===== config.mk =====
export PLATFORM = ihp-sg13g2
export DESIGN_NAME = fsm_ctx_sched_flat
export DESIGN_NICKNAME = d
export VERILOG_FILES = /design/src/rtl/fsm_ctx_sched_if.sv /design/src/rtl/fsm_ctx_sched.sv /design/src/flat_wrapper.sv
export SDC_FILE = /design/constraint.sdc
export NUM_CORES = 1
export LEC_CHECK = 0
export ABC_CLOCK_PERIOD_IN_PS = 2310
export BUFFER_PORTS_ARGS = -buffer_cell sg13g2_buf_2
export CORE_AREA = 18 18 113 153
export DETAILED_ROUTE_END_ITERATION = 10
export DIE_AREA = 0 0 131 171
export SLEW_MARGIN = 5
export SYNTH_ARGS = -nofsm -noshare
export SYNTH_HDL_FRONTEND = slang
export SYNTH_SLANG_ARGS = --single-unit

===== constraint.sdc =====
create_clock -name clk -period 2.31 [get_ports clk]
set_input_delay 0.462 -clock clk [delete_from_list [all_inputs] [get_ports clk]]
set_output_delay 0.462 -clock clk [all_outputs]
set_load 0.005 [all_outputs]

===== src/rtl/fsm_ctx_sched_if.sv =====
// Handshake and result bundle for the time-shared A-E pattern engine.
// Channel-side request/clear flags plus the registered result and hit counter.
interface fsm_ctx_sched_if #(
  parameter int unsigned NCH = 4,
  parameter int unsigned CW  = 2,
  parameter int unsigned HCW = 16
);
  logic [NCH-1:0] req_valid;
  logic [NCH-1:0] req_x;
  logic [NCH-1:0] req_ready;
  logic [NCH-1:0] ch_clr;
  logic           out_valid;
  logic [CW-1:0]  out_ch;
  logic [2:0]     out_state;
  logic           out_y;
  logic [HCW-1:0] hit_cnt;

  modport master (
    output req_valid, req_x, ch_clr,
    input  req_ready, out_valid, out_ch, out_state, out_y, hit_cnt
  );

  modport slave (
    input  req_valid, req_x, ch_clr,
    output req_ready, out_valid, out_ch, out_state, out_y, hit_cnt
  );
endinterface


===== src/rtl/fsm_ctx_sched.sv =====
// One A-E next-state engine shared by NCH channels: per-channel context file,
// round-robin grant, one registered result per cycle and a saturating hit counter.
module fsm_ctx_sched #(
  parameter int unsigned NCH = 4,
  parameter int unsigned CW  = 2,
  parameter int unsigned HCW = 16
) (
  input logic            clk,
  input logic            reset,
  fsm_ctx_sched_if.slave bus
);

  typedef enum logic [2:0] {
    StA = 3'd0,
    StB = 3'd1,
    StC = 3'd2,
    StD = 3'd3,
    StE = 3'd4
  } state_e;

  logic [2:0]     ctx_q [NCH];
  logic [CW-1:0]  rr_q;
  logic [NCH-1:0] elig;
  logic [NCH-1:0] grant;
  logic           gnt_valid;
  logic [CW-1:0]  gnt_idx;
  logic [2:0]     cur_code;
  logic           cur_x;
  state_e         new_state;

  logic           out_valid_q;
  logic [CW-1:0]  out_ch_q;
  logic [2:0]     out_state_q;
  logic           out_y_q;
  logic [HCW-1:0] hit_q;

  assign elig = bus.req_valid & ~bus.ch_clr;

  // First eligible channel at or after rr, wrapping modulo NCH.
  always_comb begin
    int unsigned idx;
    grant     = '0;
    gnt_valid = 1'b0;
    gnt_idx   = '0;
    idx       = 0;
    for (int unsigned i = 0; i < NCH; i++) begin
      idx = (32'(rr_q) + i) % NCH;
      if (!gnt_valid && elig[idx]) begin
        gnt_valid  = 1'b1;
        gnt_idx    = CW'(idx);
        grant[idx] = 1'b1;
      end
    end
  end

  assign bus.req_ready = reset ? '0 : grant;

  // Next-state engine; codes 5..7 behave as A.
  always_comb begin
    cur_code  = ctx_q[gnt_idx];
    cur_x     = bus.req_x[gnt_idx];
    new_state = StA;
    case (cur_code)
      StA:     new_state = cur_x ? StC : StB;
      StB:     new_state = cur_x ? StD : StC;
      StC:     new_state = cur_x ? StC : StE;
      StD:     new_state = cur_x ? StE : StD;
      StE:     new_state = cur_x ? StD : StB;
      default: new_state = cur_x ? StC : StB;
    endcase
  end

  always_ff @(posedge clk) begin
    if (reset) begin
      for (int unsigned i = 0; i < NCH; i++) begin
        ctx_q[i] <= StA;
      end
      rr_q        <= '0;
      out_valid_q <= 1'b0;
      out_ch_q    <= '0;
      out_state_q <= '0;
      out_y_q     <= 1'b0;
      hit_q       <= '0;
    end else begin
      // Cleared channels are never granted, so these never hit the updated entry.
      for (int unsigned i = 0; i < NCH; i++) begin
        if (bus.ch_clr[i]) begin
          ctx_q[i] <= StA;
        end
      end
      out_valid_q <= gnt_valid;
      if (gnt_valid) begin
        ctx_q[gnt_idx] <= new_state;
        rr_q           <= (gnt_idx == CW'(NCH - 1)) ? '0 : gnt_idx + CW'(1);
        out_ch_q       <= gnt_idx;
        out_state_q    <= new_state;
        out_y_q        <= (new_state == StE);
        if ((new_state == StE) && (hit_q != '1)) begin
          hit_q <= hit_q + HCW'(1);
        end
      end
    end
  end

  assign bus.out_valid = out_valid_q;
  assign bus.out_ch    = out_ch_q;
  assign bus.out_state = out_state_q;
  assign bus.out_y     = out_y_q;
  assign bus.hit_cnt   = hit_q;

endmodule


===== src/flat_wrapper.sv =====
// flat-port wrapper written by rule: the top's interface ports become plain ports
module fsm_ctx_sched_flat 
#(
  parameter int unsigned NCH = 4,
  parameter int unsigned CW  = 2,
  parameter int unsigned HCW = 16
)
  (clk, reset, bus_req_valid, bus_req_x, bus_ch_clr, bus_req_ready, bus_out_valid, bus_out_ch, bus_out_state, bus_out_y, bus_hit_cnt);
  fsm_ctx_sched_if #(.NCH(NCH), .CW(CW), .HCW(HCW)) bus_i ();
  input logic clk;
  input logic reset;
  input wire logic [$bits(bus_i.req_valid)-1:0] bus_req_valid;
  input wire logic [$bits(bus_i.req_x)-1:0] bus_req_x;
  input wire logic [$bits(bus_i.ch_clr)-1:0] bus_ch_clr;
  output wire logic [$bits(bus_i.req_ready)-1:0] bus_req_ready;
  output wire logic [$bits(bus_i.out_valid)-1:0] bus_out_valid;
  output wire logic [$bits(bus_i.out_ch)-1:0] bus_out_ch;
  output wire logic [$bits(bus_i.out_state)-1:0] bus_out_state;
  output wire logic [$bits(bus_i.out_y)-1:0] bus_out_y;
  output wire logic [$bits(bus_i.hit_cnt)-1:0] bus_hit_cnt;
  assign bus_i.req_valid = bus_req_valid;
  assign bus_i.req_x = bus_req_x;
  assign bus_i.ch_clr = bus_ch_clr;
  assign bus_req_ready = bus_i.req_ready;
  assign bus_out_valid = bus_i.out_valid;
  assign bus_out_ch = bus_i.out_ch;
  assign bus_out_state = bus_i.out_state;
  assign bus_out_y = bus_i.out_y;
  assign bus_hit_cnt = bus_i.hit_cnt;
  fsm_ctx_sched #(.NCH(NCH), .CW(CW), .HCW(HCW)) u_core (.clk(clk), .reset(reset), .bus(bus_i));
endmodule

==> key figures, run 1 <==
Layout
  • Area grow syn2layout: 21.2%
  • Layout cell share with drive strength beyond 1: 17.0%
  • NumNets Final: 359
  • Fin cells: 347
  • Ant diodes: 0

Timing
  • Fmax: 0.481 GHz
  • Total negative setup slack: 0 ns
  • Tcrit/Tclk final: 90.0%
  • Post-layout min period: 2.08 ns
  • Relative slew slack: 85.2%
  • Hold Vio Cnt, Final: 0
  • Unrepaired setup endpoints after global routing: false
  • PnR worst setup slack: 0.230 ns
  • Slew @ Worst Pin: 0.372 ns
  • Worst hold slack: 0.291 ns
  • Fin. max-slew vios: 0
  • Setup-failing EPs final: 0
  • Final Skew: 0.00628 ns
  • Max-fanout violation count: 0

Synthesis
  • Ys Warns: 1
  • Unique cell type count in the Yosys netlist: 32
  • Top_reg_cell synth: dfrbpq_1
  • Syn Area/Cell: 15.8 µm²
  • Syn Inst Count: 248
  • Synth Register Bits: 36
  • Seq/Total Area, Yosys: 45.1%
  • Mapped cell area: 0.00391 mm²

Power
  • Net Sw Power: 0.243 mW
  • Leak Pwr: 492 nW
  • P_int: 1.09 mW
  • Sequential share of power: 65.6%
  • Total power after layout: 1.34 mW
  • Peak supply drop: 1600 µV
  • Comb pwr share: 12.9%
  • Pwr dens: 282 mW/mm²
  • Switch share: 18.2%
  • Clk pwr share: 21.5%

Detailed routing
  • DR DRC count: 0
  • DRT Wirelength: 7850 µm
  • DRT Metal2 WL: 4730 µm
  • Metal3 routed wirelength: 3050 µm
  • Antenna viol nets, final: 0
  • Routed length on Metal4: 73 µm
  • Initial DRC Count: 74
  • Via count: 1,902
  • TritonRoute pass-1 iters: 4
  • Post-DR wirelength/cell: 22.6 µm
  • Vias/cell: 5.48

Clock tree
  • TritonCTS Buffers: 9
  • Clk sink count: 36
  • Post-CTS setup buffers: 0
  • H-Tree Depth: 3
  • # hold bufs at CTS: 0
  • Root buf cell: buf_4
  • CTS tree: done
  • Clock Latency Late Sink: 0.22 ns
  • Clk buf depth: 2
  • Clock Pin Slew Worst Setup and Hold Paths: 0.04 ns
  • CTS resizes: 0

Placed design
  • DP Cell Count: 334
  • DP Worst Slack: -0.00735 ns
  • Port Buf Inserts: 40
  • Gpl congestion: 0.498
  • Post-detail-place hpwl: 6420 µm

Floorplan
  • Tapcells: 0
  • FP Rows: 35
  • Die area: 0.0224 mm²
  • Die Wd: 131 µm
  • Die height: 171 µm
  • I/O pin count: 41
  • Core ar.: 0.0125 mm²
  • Initial core utilization: 31.3%

Global routing
  • Grt ovf: 0
  • Total GRT Usage: 5.10%
  • First-pass GRT wire length: 12,500 µm
  • Antenna violations before repair: 0
  • Vias in the first global route: 1,927
  • Largest net degree at the start of global routing: 9

Run
  • Max cap viols: 0

Worst setup path
  • Crit path required time: 2.40 ns
  • Crit Path Max Fanout: 7
  • WS Path Type: primary input to register
  • WP data arrival: 2.17 ns
  • Critical Path End Type: register
  • Critical Path Source Type: primary input

Outcome
  • Status: complete, no violations

Min path
  • Hold crit path type: register to register
critical path, cell delays in order:
cell	delay, ns
buf_2	0.07
nand2b_1	0.15
o21ai_1	0.08
o21ai_1	0.14
buf_1	0.19
mux2_1	0.20
mux2_2	0.16
xnor2_1	0.12
nand4_1	0.21
buf_2	0.17
or3_1	0.16
a21oi_1	0.07
routing by layer:
layer   GRT usage [%]  part of all wire [%]
Metal2           14.5                    60
Metal3           7.02                    39
Metal4              0                  0.93
Metal5              0                     0
metrics by stage:
stage                     utilization [%]  instance area [µm²]
after floorplan                         -                 4170
after global placement               36.7                 4590
after detailed placement             36.7                 4590
after CTS                            37.9                 4740
after global routing                 37.9                 4740
final                                37.9                 4740
cells by family (layout without fill, tap and decap cells):
kind of cell / Yosys count / in the layout / synth area share (%)
and+or+nand+nor: 101 / 101 / 24.1
AOI/OAI and AO/OA: 51 / 51 / 12.6
DFF: 36 / 36 / 45.1
buffers and inverters: 30 / 94 / 5.33
muxes: 21 / 21 / 9.83
xor gates and xnor gates: 8 / 8 / 2.97
other: 1 / 36 / 0.185
synthesized netlist by cell type, types with 5 or more instances:
| library cell | instances | area share, % |
|---|---|---|
| nand2_1 | 14 | 2.6 |
| dfrbpq_1 | 36 | 45 |
| o21ai_1 | 23 | 5.3 |
| inv_1 | 19 | 2.6 |
| nand4_1 | 6 | 1.7 |
| mux2_1 | 19 | 8.8 |
| buf_1 | 8 | 1.5 |
| nor2b_1 | 9 | 2.1 |
| a21oi_1 | 21 | 4.9 |
| or3_1 | 5 | 1.6 |
| and2_1 | 6 | 1.4 |
| nor2_1 | 21 | 3.9 |
| nand3b_1 | 7 | 2.3 |
| nand2b_1 | 9 | 2.1 |
| nand3_1 | 11 | 2.5 |
sequential cells by signal, indices dropped and copies added (netlist names):
| signal | cells |
|---|---|
| u_core.bus.out_y | 1 |
| u_core.ctx_q | 12 |
| u_core.rr_q | 2 |
| u_core.bus.hit_cnt | 16 |
| u_core.bus.out_valid | 1 |
| u_core.bus.out_state | 2 |
| u_core.bus.out_ch | 2 |
cell type report:
type | count | area, µm²
fillers | 855 | 7770
multi-input cells | 181 | 1930
flip-flops and latches | 36 | 1760
repair buffers | 62 | 530
tie cells | 36 | 261
clock buffers | 9 | 131
inverters | 19 | 103
clock inverters | 4 | 21.8
worst paths after layout:
path,start,end,slack (ns),cells past startpoint
max reg2reg,u_core.rr_q[1]$_SDFFE_PP0P_,u_core.bus.hit_cnt[13]$_SDFFE_PP0P_,0.39,11
max,bus_ch_clr[3],u_core.bus.hit_cnt[13]$_SDFFE_PP0P_,0.23,12
min,u_core.ctx_q[3][1]$_SDFFCE_PN0P_,u_core.ctx_q[3][1]$_SDFFCE_PN0P_,0.29,2
min reg2reg,u_core.ctx_q[3][1]$_SDFFCE_PN0P_,u_core.ctx_q[3][1]$_SDFFCE_PN0P_,0.29,2
cells in the final DEF (no fill, tap or decap), drive strengths merged, types with 5 or more instances in the layout:
cell type,instances
dfrbpq,36
tiehi,36
nand3b,7
inv,23
or3,5
mux2,21
and2,6
o21ai,23
nor2,21
nand4,6
a21oi,21
nand3,11
buf,71
nand2,15
nor2b,12
nand2b,9
power by group through the flow:
| stage | clock [mW] | combinational, mW | sequential (mW) |
|---|---|---|---|
| 3_3_place_gp | 0 | 0.168 | 0.887 |
| 5_1_grt | 0.328 | 0.192 | 0.878 |
| 6_report | 0.287 | 0.172 | 0.877 |
| 2_1_floorplan | 0 | 0.118 | 0.885 |
| 3_5_place_dp | 0 | 0.171 | 0.887 |
| 4_1_cts | 0.300 | 0.173 | 0.877 |
Note: power is estimated with default switching activity, not from simulation.
==> inputs of run 2 (changes only) <==
Settings changed: CORE_AREA 18 18 113 153 to 18 18 94 127, DIE_AREA 0 0 131 171 to 0 0 112 145, PLACE_DENSITY from default to 0.72.
==> key figures, run 2 (synthesis gave the netlist of run 1 again) <==
Outcome
  • Status: complete, no violations

Clock tree
  • Clock Pin Slew Worst Setup and Hold Paths: 0.04 ns (about the same)
  • Clock Latency Late Sink: 0.22 ns (about the same)
  • TritonCTS Buffers: 9 (unchanged)
  • # hold bufs at CTS: 0 (unchanged)
  • CTS tree: done
  • Clk buf depth: 2 (unchanged)
  • Root buf cell: buf_4
  • Clk sink count: 36 (unchanged)
  • CTS resizes: 0 (unchanged)
  • Post-CTS setup buffers: 0 (unchanged)
  • H-Tree Depth: 3 (unchanged)

Timing
  • Slew @ Worst Pin: 0.344 ns (-0.0277 ns)
  • Unrepaired setup endpoints after global routing: false
  • Total negative setup slack: 0 ns (unchanged)
  • Hold Vio Cnt, Final: 0 (unchanged)
  • Fin. max-slew vios: 0 (unchanged)
  • Tcrit/Tclk final: 86.7% (-3.3 points)
  • Post-layout min period: 2.00 ns (-0.0762 ns)
  • Max-fanout violation count: 0 (unchanged)
  • Fmax: 0.499 GHz (+3.8%)
  • Relative slew slack: 86.3% (+1.1 points)
  • Final Skew: 0.00364 ns (-0.00264 ns)
  • Setup-failing EPs final: 0 (unchanged)
  • Worst hold slack: 0.295 ns (+0.00477 ns)

Layout
  • Commonest non-fill, non-tap cell in the layout: buf_2
  • Filler cells: 475 (-44%)
  • Ant diodes: 0 (unchanged)
  • Layout cell share with drive strength beyond 1: 17.2% (+0.24 points)
  • Most frequent cells in the layout: buf_2, dfrbpq_1, tiehi
  • NumNets Final: 360 (+0.28%)
  • Area grow syn2layout: 22.3%
  • Largest register FFs: 16 (unchanged)

Run
  • Max cap viols: 0 (unchanged)

Detailed routing
  • Via count: 1,974 (+3.8%)
  • DRT Wirelength: 7590 µm (-3.3%)
  • Post-DR wirelength/cell: 21.8 µm (-3.6%)
  • Initial DRC Count: 95 (+28%)
  • Antenna viol nets, final: 0 (unchanged)
  • DR DRC count: 0 (unchanged)
  • Vias/cell: 5.67 (+3.5%)
  • TritonRoute pass-1 iters: 4 (unchanged)

Power
  • Clk pwr share: 21.8% (+0.3 points)
  • Peak supply drop: 2890 µV (+80%)
  • Pwr dens: 282 mW/mm² (about the same)
  • P_int: 1.10 mW (+0.55%)
  • Sequential share of power: 65.1% (-0.5 points)
  • Net Sw Power: 0.249 mW (+2.3%)
  • Leak Pwr: 211 nW (-57%)
  • Switch share: 18.5% (+0.27 points)
  • Comb pwr share: 13.1% (+0.2 points)

Worst setup path
  • Crit path required time: 2.41 ns (about the same)
  • Worst setup startpoint: bus_req_valid[0]
  • Worst reg2reg path depth: 12 (+1)
  • Critical Path End Type: register
  • Worst setup endpoint: u_core.ctx_q[2][0]$_SDFFCE_PN0P_
  • WP data arrival: 2.10 ns (-0.07 ns)
  • Worst R2R Setup Slack: 0.42 ns (+0.03 ns)
  • Worst path bufs/invs: 5 (+2)
  • Slowest stage delay, CP: 0.22 ns (about the same)
  • Crit-path cells: buf_2 -> nor2b_2 -> buf_1 -> a221oi_1 -> a21o_1 -> nand2_2 -> buf_1 -> mux2_1 -> buf_1 -> o21ai_1 -> a221oi_1 -> buf_2 -> nand2b_1 -> a21oi_1
  • Most used cell, CP: buf_1
  • Worst path depth: 14 (+2)
  • Worst R2R End: u_core.ctx_q[2][0]$_SDFFCE_PN0P_
  • FF-to-FF Start: u_core.rr_q[0]$_SDFFE_PP0P_
  • Critical path's top delay family: compound AO/OA/AOI/OAI gates
  • WS Path Type: primary input to register
  • CP max stage cell: a221oi_1
  • Critical Path Source Type: primary input
  • Crit Path Max Fanout: 7 (unchanged)

Floorplan
  • Core ar.: 0.00798 mm² (-36%)
  • FP Rows: 28 (-20%)
  • I/O pin count: 41 (unchanged)
  • Die area: 0.0162 mm² (-28%)
  • Die Wd: 112 µm (-15%)
  • Initial core utilization: 49.1% (+18 points)
  • Die height: 145 µm (-15%)
  • Tapcells: 0 (unchanged)

Min path
  • Hold crit path type: register to register

Global routing
  • First-pass GRT wire length: 12,700 µm (+1.7%)
  • Most Crowded Layer GR: Metal2
  • Metal3 Use GR: 8.96% (+1.9 points)
  • Grt ovf: 0 (unchanged)
  • Largest net degree at the start of global routing: 9 (unchanged)
  • Vias in the first global route: 1,933 (+0.31%)
  • Metal4 GRT Util: 0.144% (+0.14 points)
  • Total GRT Usage: 7.06% (+2.0 points)
  • Metal2 GRT Util: 20.5% (+6.0 points)
  • Antenna violations before repair: 0 (unchanged)

Placed design
  • Gpl congestion: 0.473 (-4.9%)
  • Post-detail-place hpwl: 6060 µm (-5.6%)
  • Port Buf Inserts: 40 (unchanged)
==> run 2: cell types whose count changed in the layout (fill, tap and decap cells not counted), sizes merged <==
| cell | previous run | this run |
|---|---|---|
| buf | 71 | 72 |
==> run 2: cell type report <==
type	count	area (µm²)	share of cell area [%]
Clock buffer	9	131	2.73
Clock inverter	4	21.8	0.455
Inverter	19	103	2.16
Multi-Input combinational cell	181	1930	40.4
Sequential cell	36	1760	36.8
Tie cell	36	261	5.46
Timing Repair Buffer	63	573	12.0
==> run 2: stage by stage <==
step                      power [mW]  cells  util [%]  cell area [µm²]  setup slack (ns)
after floorplan                 1.00    283         -             4170             0.185
after global placement          1.06    335      58.1             4640            0.0782
after detailed placement        1.06    335      58.1             4640            0.0728
after CTS                       1.36    348      60.0             4790             0.309
after global routing            1.41    348      60.0             4790             0.160
final                           1.35    348      60.0             4790             0.307
==> run 2: worst min path at each step <==
stage | from | to | slack [ns] | cells past startpoint
2_1_floorplan | u_core.ctx_q[3][1]$_SDFFCE_PN0P_ | u_core.ctx_q[3][1]$_SDFFCE_PN0P_ | 0.27 | 2
3_3_place_gp | u_core.ctx_q[3][2]$_SDFFCE_PN0P_ | u_core.ctx_q[3][2]$_SDFFCE_PN0P_ | 0.29 | 2
3_5_place_dp | u_core.ctx_q[3][1]$_SDFFCE_PN0P_ | u_core.ctx_q[3][1]$_SDFFCE_PN0P_ | 0.29 | 2
4_1_cts | u_core.ctx_q[3][1]$_SDFFCE_PN0P_ | u_core.ctx_q[3][1]$_SDFFCE_PN0P_ | 0.30 | 2
5_1_grt | u_core.ctx_q[3][2]$_SDFFCE_PN0P_ | u_core.ctx_q[3][2]$_SDFFCE_PN0P_ | 0.32 | 2
6_report | u_core.ctx_q[3][1]$_SDFFCE_PN0P_ | u_core.ctx_q[3][1]$_SDFFCE_PN0P_ | 0.30 | 2
==> run 2: worst register-to-register path: stages, from the launching register on <==
cell and delay, ns:
dfrbpq_1 0.26, inv_1 0.09, a221oi_1 0.15, a21o_1 0.12
nand2_2 0.14, buf_1 0.13, mux2_1 0.15, buf_1 0.11
o21ai_1 0.08, a221oi_1 0.22, buf_2 0.16, nand2b_1 0.07
a21oi_1 0.08
==> run 2: power groups by stage <==
stage	Clock, mW	Sequential [mW]	Combinational [mW]
2_1_floorplan	0	0.885	0.118
3_3_place_gp	0	0.887	0.174
3_5_place_dp	0	0.887	0.176
4_1_cts	0.304	0.877	0.177
5_1_grt	0.331	0.878	0.197
6_report	0.295	0.877	0.177
==> run 2: metal layers <==
metal   vias to the layer above  part of all wire, %  wire length, µm
Metal4                        0                  5.3              400
Metal1                     1051                    -                -
Metal2                      857                   58             4430
Metal3                       66                   36             2760
Metal5                        -                    0                0
==> inputs of run 3 (changes only) <==
Settings changed: ABC_CLOCK_PERIOD_IN_PS 2310 to 1790, CAP_MARGIN from default to 10, PLACE_DENSITY 0.72 to 0.75.
Clock period 2.31 ns to 1.79 ns, I/O delays scaled along.
==> key figures, run 3 (synthesis gave the netlist of run 1 again) <==
Outcome
  • Status: finished, violations left
  • Violated checks: setup timing

Clock tree
  • Clk sink count: 36 (unchanged)
  • H-Tree Depth: 3 (unchanged)
  • TritonCTS Buffers: 9 (unchanged)
  • CTS tree: done
  • Clock Pin Slew Worst Setup and Hold Paths: 0.04 ns (about the same)
  • Clock Latency Late Sink: 0.22 ns (about the same)
  • # hold bufs at CTS: 0 (unchanged)
  • Clk buf depth: 2 (unchanged)
  • Root buf cell: buf_4

Layout
  • Layout cell share with drive strength beyond 1: 19.4% (+2.1 points)
  • NumNets Final: 420 (+17%)
  • Area grow syn2layout: 38.2%
  • Filler cells: 394 (-17%)
  • Commonest non-fill, non-tap cell in the layout: buf_1
  • Ant diodes: 0 (unchanged)
  • Fin cells: 408 (+17%)
  • Design Area, Final: 0.00541 mm² (+13%)
  • Fin util: 67.8% (+7.8 points)
  • Most frequent cells in the layout: buf_1, buf_2, tiehi
  • Largest register FFs: 16 (unchanged)

Timing
  • Tcrit/Tclk final: 102%
  • Worst hold slack: 0.294 ns (-0.00198 ns)
  • PnR worst setup slack: -0.0327 ns (-0.339 ns)
  • Fin. max-slew vios: 0 (unchanged)
  • Total negative setup slack: -0.148 ns (-0.148 ns)
  • Relative slew slack: 87.7% (+1.4 points)
  • Hold Vio Cnt, Final: 0 (unchanged)
  • Post-layout min period: 1.82 ns
  • Max-fanout violation count: 0 (unchanged)
  • Unrepaired setup endpoints after global routing: true
  • Final Skew: 0.00431 ns (+0.000663 ns)
  • Slew @ Worst Pin: 0.309 ns (-0.0354 ns)
  • Setup-failing EPs final: 8 (+8)
  • Fmax: 0.549 GHz

Power
  • Sequential share of power: 62.1% (-3.0 points)
  • P_int: 1.47 mW (+34%)
  • Clk pwr share: 20.7% (-1.1 points)
  • Comb pwr share: 17.2% (+4.1 points)
  • Switch share: 18.9% (+0.44 points)
  • Total power after layout: 1.82 mW (+35%)
  • Pwr dens: 336 mW/mm² (+19%)
  • Leak Pwr: 193 nW (-8.8%)
  • Peak supply drop: 2940 µV (+1.9%)
  • Net Sw Power: 0.344 mW (+38%)

Worst setup path
  • Crit path required time: 1.89 ns (-0.52 ns)
  • Critical Path Source Type: primary input
  • CP max stage cell: mux2_2
  • Worst path bufs/invs: 5 (unchanged)
  • FF-to-FF Start: u_core.rr_q[1]$_SDFFE_PP0P_
  • Crit Path Max Fanout: 7 (unchanged)
  • WS Path Type: primary input to register
  • Worst R2R Setup Slack: 0.06 ns (-0.36 ns)
  • Worst R2R End: u_core.bus.hit_cnt[13]$_SDFFE_PP0P_
  • Critical path's top delay family: simple AND/OR/NAND/NOR gates
  • Crit-path cells: buf_2 -> nand2b_2 -> buf_1 -> a221oi_1 -> a21o_1 -> nand2_2 -> buf_4 -> mux2_2 -> xnor2_1 -> nand4_1 -> buf_4 -> buf_1 -> or3_1 -> a21oi_2
  • Critical Path End Type: register
  • Slowest stage delay, CP: 0.15 ns (-0.07 ns)
  • Worst reg2reg path depth: 12 (unchanged)
  • WP data arrival: 1.92 ns (-0.18 ns)

Global routing
  • Vias in the first global route: 1,998 (+3.4%)
  • First-pass GRT wire length: 12,700 µm (+0.28%)
  • Largest net degree at the start of global routing: 9 (unchanged)
  • Grt ovf: 0 (unchanged)
  • Total GRT Usage: 7.12% (+0.057 points)
  • Antenna violations before repair: 0 (unchanged)

Min path
  • Hold Path Stages: 2 (unchanged)
  • WHS Endpoint: u_core.ctx_q[3][1]$_SDFFCE_PN0P_
  • Min-delay src: u_core.ctx_q[3][1]$_SDFFCE_PN0P_
  • Hold crit path type: register to register

Placed design
  • Port Buf Inserts: 40 (unchanged)
  • Post-detail-place hpwl: 6530 µm (+7.7%)
  • Cell Area, Placed: 0.00490 mm² (+5.8%)
  • DP Worst Slack: -0.262 ns (-0.334 ns)
  • DP Cell Count: 369 (+10%)
  • Gpl congestion: 0.497 (+4.9%)

Floorplan
  • FP Rows: 28 (unchanged)
  • Tapcells: 0 (unchanged)
  • Die area: 0.0162 mm² (unchanged)
  • I/O pin count: 41 (unchanged)
  • Initial core utilization: 49.1% (unchanged)
  • Die Wd: 112 µm (unchanged)
  • Die height: 145 µm (unchanged)
  • Core ar.: 0.00798 mm² (unchanged)

Detailed routing
  • Via count: 2,237 (+13%)
  • Antenna viol nets, final: 0 (unchanged)
  • DR DRC count: 0 (unchanged)
  • Vias/cell: 5.48 (-3.3%)
  • Initial DRC Count: 222 (+130%)
  • Post-DR wirelength/cell: 21.0 µm (-3.6%)
  • DRT Wirelength: 8580 µm (+13%)
  • TritonRoute pass-1 iters: 4 (unchanged)

Run
  • Max cap viols: 0 (unchanged)
## run 3: cell type report
cell class                 count  area (µm²)  area share, %
multi-input combinational    181        1970           36.5
sequential                    36        1770           32.7
timing repair buffer         123        1150           21.3
tie                           36         261           4.83
clock buffer                   9         131           2.42
inverter                      19         105           1.95
clock inverter                 4        21.8          0.403
## run 3: worst max path at each step
stage	slack [ns]	startpoint	depth (start not counted)	to
finish	-0.03	bus_ch_clr[3]	14	u_core.bus.hit_cnt[13]$_SDFFE_PP0P_
global route	-0.12	bus_ch_clr[2]	14	u_core.bus.hit_cnt[3]$_SDFFE_PP0P_
CTS	0.001	bus_ch_clr[2]	14	u_core.bus.hit_cnt[9]$_SDFFE_PP0P_
detailed placement	-0.26	bus_req_valid[0]	12	u_core.ctx_q[1][2]$_SDFFCE_PN0P_
global placement	-0.24	bus_ch_clr[3]	12	u_core.ctx_q[1][2]$_SDFFCE_PN0P_
floorplan	-0.23	bus_req_valid[0]	11	u_core.bus.hit_cnt[7]$_SDFFE_PP0P_
## run 3: repair_timing
action	CTS	global route
endpoints found under the setup margin	8	29
pin swaps	7	10
resized for setup	5	14
setup buffers	5	21
endpoints found under the hold margin	0	0
## run 3: per-layer routing
| metal | wire length (µm) | part of all wire (%) | global-route usage [%] | vias up |
|---|---|---|---|---|
| Metal1 | - | - | - | 1167 |
| Metal5 | 0 | 0 | 0 | - |
| Metal2 | 4890 | 57 | 20.6 | 969 |
| Metal4 | 695 | 8.1 | 0.459 | 0 |
| Metal3 | 2990 | 35 | 8.80 | 101 |
## run 3: power groups by stage
stage,clock (mW),combinational (mW),sequential (mW)
2_1_floorplan,0,0.153,1.14
4_1_cts,0.390,0.275,1.13
3_3_place_gp,0,0.255,1.14
3_5_place_dp,0,0.259,1.14
5_1_grt,0.425,0.339,1.13
6_report,0.377,0.312,1.13
## run 3: tightest hold or removal path, cell delays in order, from the launching register on
cell and delay [ns]:
dfrbpq_1 0.18, nand3_1 0.04, o21ai_1 0.04
